File: config.mk
export PLATFORM = asap7
export DESIGN_NAME = bpu_prog_loader
export DESIGN_NICKNAME = d
export VERILOG_FILES = /design/src/rtl/bpu_pkg.sv /design/src/rtl/bpu_sram_wr_stage.sv /design/src/rtl/bpu_prog_loader.sv
export SDC_FILE = /design/constraint.sdc
export NUM_CORES = 1
export LEC_CHECK = 0
export ABC_AREA = 0
export CAP_MARGIN = 20
export CORE_UTILIZATION = 55
export CORNER = TC
export DETAILED_ROUTE_END_ITERATION = 12
export DONT_BUFFER_PORTS = 1
export PLACE_DENSITY_LB_ADDON = 0.08
export SYNTH_ARGS = -nofsm -noshare
export SYNTH_HDL_FRONTEND = slang
export SYNTH_SLANG_ARGS = --single-unit
File: constraint.sdc
# times in ps, capacitances in fF
create_clock -name clk -period 325 [get_ports clk]
set_input_delay 16.25 -clock clk [delete_from_list [all_inputs] [get_ports clk]]
set_output_delay 16.25 -clock clk [all_outputs]
set_load 1 [all_outputs]
File: src/rtl/bpu_pkg.sv
// Shared definitions for the BPU instruction-SRAM loader and controller.
package bpu_pkg;

  // Default datapath widths
  localparam int unsigned DefAddrW = 11;
  localparam int unsigned DefDataW = 16;

  // Instruction-SRAM control word layout: {WEN, CEN, addr}
  localparam int unsigned CtrlAddrLsb = 0;
  localparam int unsigned CtrlAddrMsb = 10;
  localparam int unsigned CtrlCenBit  = 11;
  localparam int unsigned CtrlWenBit  = 12;

  // NULL opcode
  localparam logic [4:0] OpNull = 5'b00000;

  // Loader FSM states
  typedef enum logic [2:0] {
    StIdle,
    StLoad,
    StFlush,
    StRun,
    StErr
  } ld_state_e;

endpackage

File: src/rtl/bpu_sram_wr_stage.sv
// Registered SRAM write stage: a strobe captures addr/data and drives CEN/WEN low for one cycle.
// Between writes the port is idle and addr/data hold their last values.
module bpu_sram_wr_stage #(
  parameter int unsigned ADDR_W = 11,
  parameter int unsigned DATA_W = 16
) (
  input  logic              clk,
  input  logic              rst,
  input  logic              strobe,
  input  logic [ADDR_W-1:0] addr,
  input  logic [DATA_W-1:0] data,
  output logic [ADDR_W+1:0] ctrl,
  output logic [DATA_W-1:0] wdata
);

  logic [ADDR_W-1:0] addr_q;
  logic              cen_q;
  logic              wen_q;

  // One-cycle write pulse per strobe; address and data hold otherwise
  always_ff @(posedge clk or posedge rst) begin
    if (rst) begin
      addr_q <= '0;
      cen_q  <= 1'b1;
      wen_q  <= 1'b1;
      wdata  <= '0;
    end else if (strobe) begin
      addr_q <= addr;
      cen_q  <= 1'b0;
      wen_q  <= 1'b0;
      wdata  <= data;
    end else begin
      cen_q  <= 1'b1;
      wen_q  <= 1'b1;
    end
  end

  assign ctrl = {wen_q, cen_q, addr_q};

endmodule

File: src/rtl/bpu_prog_loader.sv
// Program loader: streams instruction words into instruction SRAM from address 0 while holding
// the BPU controller in reset, then releases it to fetch from PC 0.
// Optional feature macro: BPU_PROG_LOADER_CSUM_EN (mod-2^16 checksum of the loaded words).
module bpu_prog_loader
  import bpu_pkg::*;
#(
  parameter int unsigned ADDR_W = DefAddrW,
  parameter int unsigned DEPTH  = 2048,
  parameter int unsigned DATA_W = DefDataW
) (
  input  logic              clk,
  input  logic              rst,
  input  logic              load_start,
  input  logic              in_valid,
  output logic              in_ready,
  input  logic [DATA_W-1:0] in_data,
  input  logic              in_last,
  output logic [ADDR_W+1:0] instsram_ctrl,
  output logic [DATA_W-1:0] instsram_wdata,
  output logic              core_rst,
  output logic              done,
  output logic              overflow,
  output logic [ADDR_W:0]   prog_len,
  output logic [DATA_W-1:0] prog_csum
);

  // Pointer value of the last in-range SRAM word
  localparam logic [ADDR_W:0] LastPtr = (ADDR_W+1)'(DEPTH - 1);

  ld_state_e       state;
  logic [ADDR_W:0] wr_ptr;
  logic            hs;
  logic            start_ok;

  assign hs       = in_valid & in_ready;
  // load_start is only honoured outside an active load
  assign start_ok = load_start & ((state == StIdle) | (state == StRun) | (state == StErr));

  // Loader FSM with registered handshake, reset and status outputs
  always_ff @(posedge clk or posedge rst) begin
    if (rst) begin
      state    <= StIdle;
      in_ready <= 1'b0;
      wr_ptr   <= '0;
      core_rst <= 1'b1;
      done     <= 1'b0;
      overflow <= 1'b0;
      prog_len <= '0;
    end else begin
      unique case (state)
        StIdle, StRun, StErr: begin
          if (start_ok) begin
            state    <= StLoad;
            in_ready <= 1'b1;
            wr_ptr   <= '0;
            core_rst <= 1'b1;
            done     <= 1'b0;
            overflow <= 1'b0;
          end
        end
        StLoad: begin
          if (hs) begin
            wr_ptr <= wr_ptr + 1'b1;
            if (in_last) begin
              state    <= StFlush;
              in_ready <= 1'b0;
            end else if (wr_ptr == LastPtr) begin
              // Word at DEPTH-1 is still written; anything beyond is refused
              state    <= StErr;
              in_ready <= 1'b0;
              overflow <= 1'b1;
            end
          end
        end
        StFlush: begin
          // Final write is on the SRAM port this cycle; wr_ptr is now the word count
          prog_len <= wr_ptr;
          state    <= StRun;
          core_rst <= 1'b0;
          done     <= 1'b1;
        end
        default: begin
          state    <= StIdle;
          in_ready <= 1'b0;
        end
      endcase
    end
  end

  bpu_sram_wr_stage #(
    .ADDR_W (ADDR_W),
    .DATA_W (DATA_W)
  ) u_wr_stage (
    .clk    (clk),
    .rst    (rst),
    .strobe (hs),
    .addr   (wr_ptr[ADDR_W-1:0]),
    .data   (in_data),
    .ctrl   (instsram_ctrl),
    .wdata  (instsram_wdata)
  );

`ifdef BPU_PROG_LOADER_CSUM_EN
  logic [DATA_W-1:0] csum;

  // Running sum of accepted words, cleared when a new load begins
  always_ff @(posedge clk or posedge rst) begin
    if (rst) begin
      csum <= '0;
    end else if (start_ok) begin
      csum <= '0;
    end else if (hs) begin
      csum <= csum + in_data;
    end
  end

  assign prog_csum = csum;
`else
  assign prog_csum = '0;
`endif

endmodule

**Yosys cells after proc, flatten, opt, wreduce, memory -nomap -nowiden**

Index checks and enable logic that the tools add are counted.

- Multiplexer cells: 21
- Add/sub/neg operators: 1
- Bitwise operators: 5
- Equality and inequality tests: 10
- Reduce and logical (&&, ||, !) cells: 9

Operators with widths:

| operator | number |
|---|---|
| 12-bit 2-to-1 mux | 2 |
| 12-bit one-hot mux with 2 select lines | 1 |
| 12-bit by 1-bit adder with 12-bit output (second input constant) | 1 |
| 12-bit by 11-bit == test with 1-bit output (second input constant) | 1 |
| 3-bit 2-to-1 mux | 4 |
| 1-bit 2-to-1 mux | 9 |
| 3-bit one-hot mux with 3 select lines | 1 |
| 2-bit != test (second input constant) | 4 |
| 3-bit by 2-bit == test with 1-bit output (second input constant) | 2 |
| 1-bit one-hot mux with 2 select lines | 3 |
| 3-bit AND reduction | 2 |
| 5-bit AND reduction | 1 |
| 4-bit AND reduction | 1 |
| 2-bit nonzero test | 2 |
| 3-bit by 1-bit == test with 1-bit output (second input constant) | 1 |
| 3-bit == test (second input constant) | 1 |
| 3-bit logical NOT | 1 |
| 3-bit != test (second input constant) | 1 |
| 1-bit one-hot mux with 3 select lines | 1 |
| 3-bit OR reduction | 1 |
| 1-bit bitwise AND | 2 |
| 1-bit bitwise OR | 2 |
| 2-bit AND reduction | 1 |
| 1-bit inverter | 1 |

- Output and inout port bits: 61
- Logic and storage cells: 56
- Bits in registers: 59
- Input port bits: 21

**Longest topological paths before layout**

- Word-level depth: 6
- Depth in mapped cells: 7

**Cells and area by module**

Synthesis repeated with hierarchy kept, for this count alone.

- Cells, all modules: 309
- Area total of the unflattened synthesis: 43.128 sq um

Modules (own cells, without submodules):

| module | seq. area each (sq um) | area an instance (sq um) | cells each | instances |
|---|---|---|---|---|
| bpu_prog_loader | 11.751 | 24.946 | 189 | 1 |
| bpu_sram_wr_stage | 10.614 | 18.181 | 120 | 1 |

**Worst setup path before layout**

OpenSTA, ideal clock, no wires.

- Path kind: flip-flop to flip-flop
- Start point: register wr_ptr[3]
- End point: register wr_ptr[10]
- Required time: 306.2 ps
- Clock period less this slack: 296.6 ps
- Path buffers: 0
- Data arrival time: 277.8 ps
- Slack: 28.4 ps
- Cell stages (with the launch flop): 6
- Cells stage by stage: DFFASRHQNx1 OR5x1 OR3x1 OR5x1 XOR2x2 AND2x2

- Cells in the longest elaborated chain, start to end: 3

Ends and longest elaborated chain:

| what | line | text |
|---|---|---|
| from (decl) | bpu_prog_loader.sv:31 | `logic [ADDR_W:0] wr_ptr;` |
| from (signal assigned) | bpu_prog_loader.sv:63 | `wr_ptr <= wr_ptr + 1'b1;` |
| 12-bit by 1-bit adder with 12-bit output | bpu_prog_loader.sv:63 |  |
| 12-bit 2-to-1 mux | bpu_prog_loader.sv:62 | `if (hs) begin` |
| 12-bit one-hot mux with 2 select lines | bpu_prog_loader.sv:50 | `unique case (state)` |

Every way passes these cells. The select of a mux whose other input is x is not followed.
A chain may end at the register's enable or synchronous reset.

**Final worst setup path**

- Start point: register wr_ptr[4]
- End point: register state[0]

- Cells in the longest elaborated chain, start to end: 3

Ends and longest elaborated chain:

| what | line | text |
|---|---|---|
| 12-bit by 11-bit == test with 1-bit output | bpu_prog_loader.sv:67 | `end else if (wr_ptr == LastPtr) begin` |
| 3-bit != test (no source line) | n/a |  |
| 3-bit AND reduction (no source line) | n/a |  |
| to (signal assigned) | bpu_prog_loader.sv:65 | `state <= StFlush;` |
| to (signal assigned) | bpu_prog_loader.sv:69 | `state <= StErr;` |
| to (signal assigned) | bpu_prog_loader.sv:78 | `state <= StRun;` |
| to (decl) | bpu_prog_loader.sv:30 | `ld_state_e state;` |

Every way passes these cells.

==> impl_metrics.yaml <==
final_layout:
  fin_area_um2: 51.58
  syn_to_final_growth_pct: 20.55
  final_util: 0.6825
  most-common-layout-cells: "DFFASRHQNx1 (59), TIEHIx1 (59), INVx1 (56), BUFx2 (56), OA21x2 (40)"
  diodes: 0
  nets: 441
  drive_above_1_share: 0.3529
  layoutNonFillerInstCount: 489
  fill_cells: 405
run:
  max_cap_viol_count: 0
placed_design:
  gp_congestion: 0.5241
  placed_area_um2: 46.70
  portBuffers: 0
  placed_cells: 426
  hpwlAfterDp_um: 554.6
floorplanning:
  die_x_um: 10.82
  coreArea_um2: 75.58
  num_rows: 32
  dieArea_um2: 117.1
  ios: 82
  start_util: 0.5662
  die_h_um: 10.82
synthesis:
  synth_xor_xnor_area_share: 0.01874
  synth_simple_gate_area_frac: 0.1704
  netlist_instances: 305
  synth_ff_type: "DFFASRHQNx1"
  synth_comb_area_leader: "simple AND/OR/NAND/NOR gates"
  yosys.cell_types.count: 33
  synth_compound_area_frac: 0.1554
  async_reset_ff_frac: 1.000
  synth_seq_cells: 59
  syn_avg_cell_area_um2: 0.1403
  yosysSeqAreaShare: 0.5227
  synth_warnings: 1
  synth_adder_area_share: 0
  synth_area_um2: 42.79
pwr:
  pwr-share-seq: 0.405
  ir_drop_uv: 3506
  p_sw_frac: 0.3651
  power_density_nw_per_um2: 16660
  leakagePower_nw: 35.08
  clkPwrFrac: 0.166
  p_sw_w: 0.0003137
  p_int_w: 0.0005454
  pwr-share-comb: 0.429
drt:
  routed_via_density: 6.092
  first_pass_iters: 2
  num_vias: 2979
  ant_nets: 0
  dr_wl_m4_um: 90
  drtIter0Drc: 60
  finalWirelength_um: 803
  wl_m3_um: 386
  wl_per_cell_um: 1.642
  route.detailed.drc: 0
  m2_length_um: 262
timing:
  maxSlewHeadroom: 0.5767
  setup_viol: 0
  timing.hold.ws_ps: 6.135
  min_period_ps: 312.2
  finalCritPeriodShare: 0.9606
  final_max_slew_viol_count: 0
  fmax_ghz: 3.203
  tns_ps: 0
  final-hold-violation-count: 0
  rsz0062_at_grt: "no"
  worstMarginPinSlew_ps: 135.4
  skew_ps: 5.676
critical_path:
  timing.rr.end: "state[0]"
  r2r_slack_ps: 13
  worst_r2r_path_depth: 6
  cp-startpoint: "wr_ptr[4]"
  path_max_fanout: 4
  cp-endpoint: "state[0]"
  path_class: "flip-flop to flip-flop"
  startpoint_type: "flip-flop"
  timing.rr.start: "wr_ptr[4]"
  crit_required_ps: 385
  arrival_ps: 373
  end_kind: "flip-flop"
global_route:
  top_usage_layer: "M2"
  grt_pass1_vias: 2761
  grt_max_degree: 35
  grt.m4_usage: 0.02674
  grt_use_m2: 0.1892
  grt.m3_usage: 0.1791
  overflow: 0
  grt_pass1_wl_um: 1293
  grtUsageTotal: 0.09025
status:
  run_status: "completed"
cts:
  htree_num_levels: 3
  cts_buffers: 9
  clock-sinks: 59
  cts_setup_buffers: 0
  post_cts_resized: 0
  clockBufferDepth: 2
  insertion_delay_ps: 63
  path_clk_slew_ps: 34
  hold_buffers: 45
  root_buffer: "BUFx2"
  cts_tree: "done"
hold_path:
  hold_class: "input pin to flip-flop"
==> flip-flops by register name (all words and copies together), names as in the netlist <==
register / cells
wr_ptr: 12
in_ready: 1
done: 1
overflow: 1
core_rst: 1
u_wr_stage.wdata: 16
u_wr_stage.addr_q: 11
u_wr_stage.wen_q: 1
state: 3
prog_len: 12
==> synthesized netlist by cell type, types with 2 or more instances <==
cell          n  share of area
AND2x2        7          0.014
AND3x1        4         0.0082
AND4x1        4         0.0095
AO21x1        7          0.014
AO32x1        2         0.0055
AOI21x1       4          0.011
BUFx2        30          0.051
BUFx4f        3         0.0082
BUFx6f        2         0.0068
DFFASRHQNx1  59           0.52
INVx1        57          0.058
INVx2         2         0.0027
NAND2x1      19          0.039
NOR2x1        2         0.0041
OA211x2       5          0.014
OA21x2       40          0.095
OAI21x1       2         0.0055
OR2x2         4         0.0082
OR3x1        31          0.063
OR4x1         2         0.0048
OR5x1         4          0.011
XOR2x2        4          0.015
==> stage by stage <==
step / setup WS, ps / power, W
finish: 12.80 / 0.0008592
global placement: 41.32 / 0.0007022
global route: 7.300 / 0.0008927
floorplan: 28.44 / 0.0006743
CTS: 14.65 / 0.0008624
detailed placement: 36.60 / 0.0007057
==> layer usage <==
metal	part of all wire	up-vias
M4	0.11	65
M2	0.33	1592
M5	0.078	0
M1	-	1115
M3	0.48	207
M7	0	-
M6	0	0
==> power groups by stage <==
stage          Combinational [W]  Sequential [W]  Clock (W)
4_1_cts                 0.000370        0.000348   0.000145
5_1_grt                 0.000389        0.000352   0.000151
6_report                0.000369        0.000348   0.000143
3_3_place_gp            0.000348        0.000355          0
2_1_floorplan           0.000315        0.000359          0
3_5_place_dp            0.000350        0.000356          0
==> worst min-delay path by stage <==
stage / startpoint / endpoint / slack, ps / cells past startpoint
global placement: rst / prog_len[1] / 35 / 1
CTS: in_valid / wr_ptr[0] / 0.2 / 3
detailed placement: rst / prog_len[1] / 35 / 1
finish: in_data[15] / u_wr_stage.wdata[15] / 6 / 4
global route: in_data[10] / u_wr_stage.wdata[10] / 0.6 / 4
floorplan: load_start / overflow / 34 / 3
==> critical path, cell delays in order, from the launching register on <==
cell	delay, ps
DFFASRHQNx1	66
OR5x1	58
OR5x1	63
AND2x2	30
OR4x1	38
OA211x2	36
BUFx2	19
==> layout make-up <==
class	count	area, um^2	share of cell area
flip-flops and latches	59	22.37	0.4336
tie cells	75	3.281	0.06360
clock buffers	11	1.035	0.02007
inverters	61	2.785	0.05399
multi-input cells	148	14.74	0.2858
clock inverters	5	0.4228	0.008197
repair buffers	66	5.088	0.09864
well taps	64	1.866	0.03618
==> logic make-up after synthesis <==
kind of cell | count (synthesis)
xor gates and xnor gates | 5
buffers and inverters | 96
AOI/OAI and AO/OA | 63
and+or+nand+nor | 80
other | 2
DFF | 59
Power figures use the tool's default switching activity.
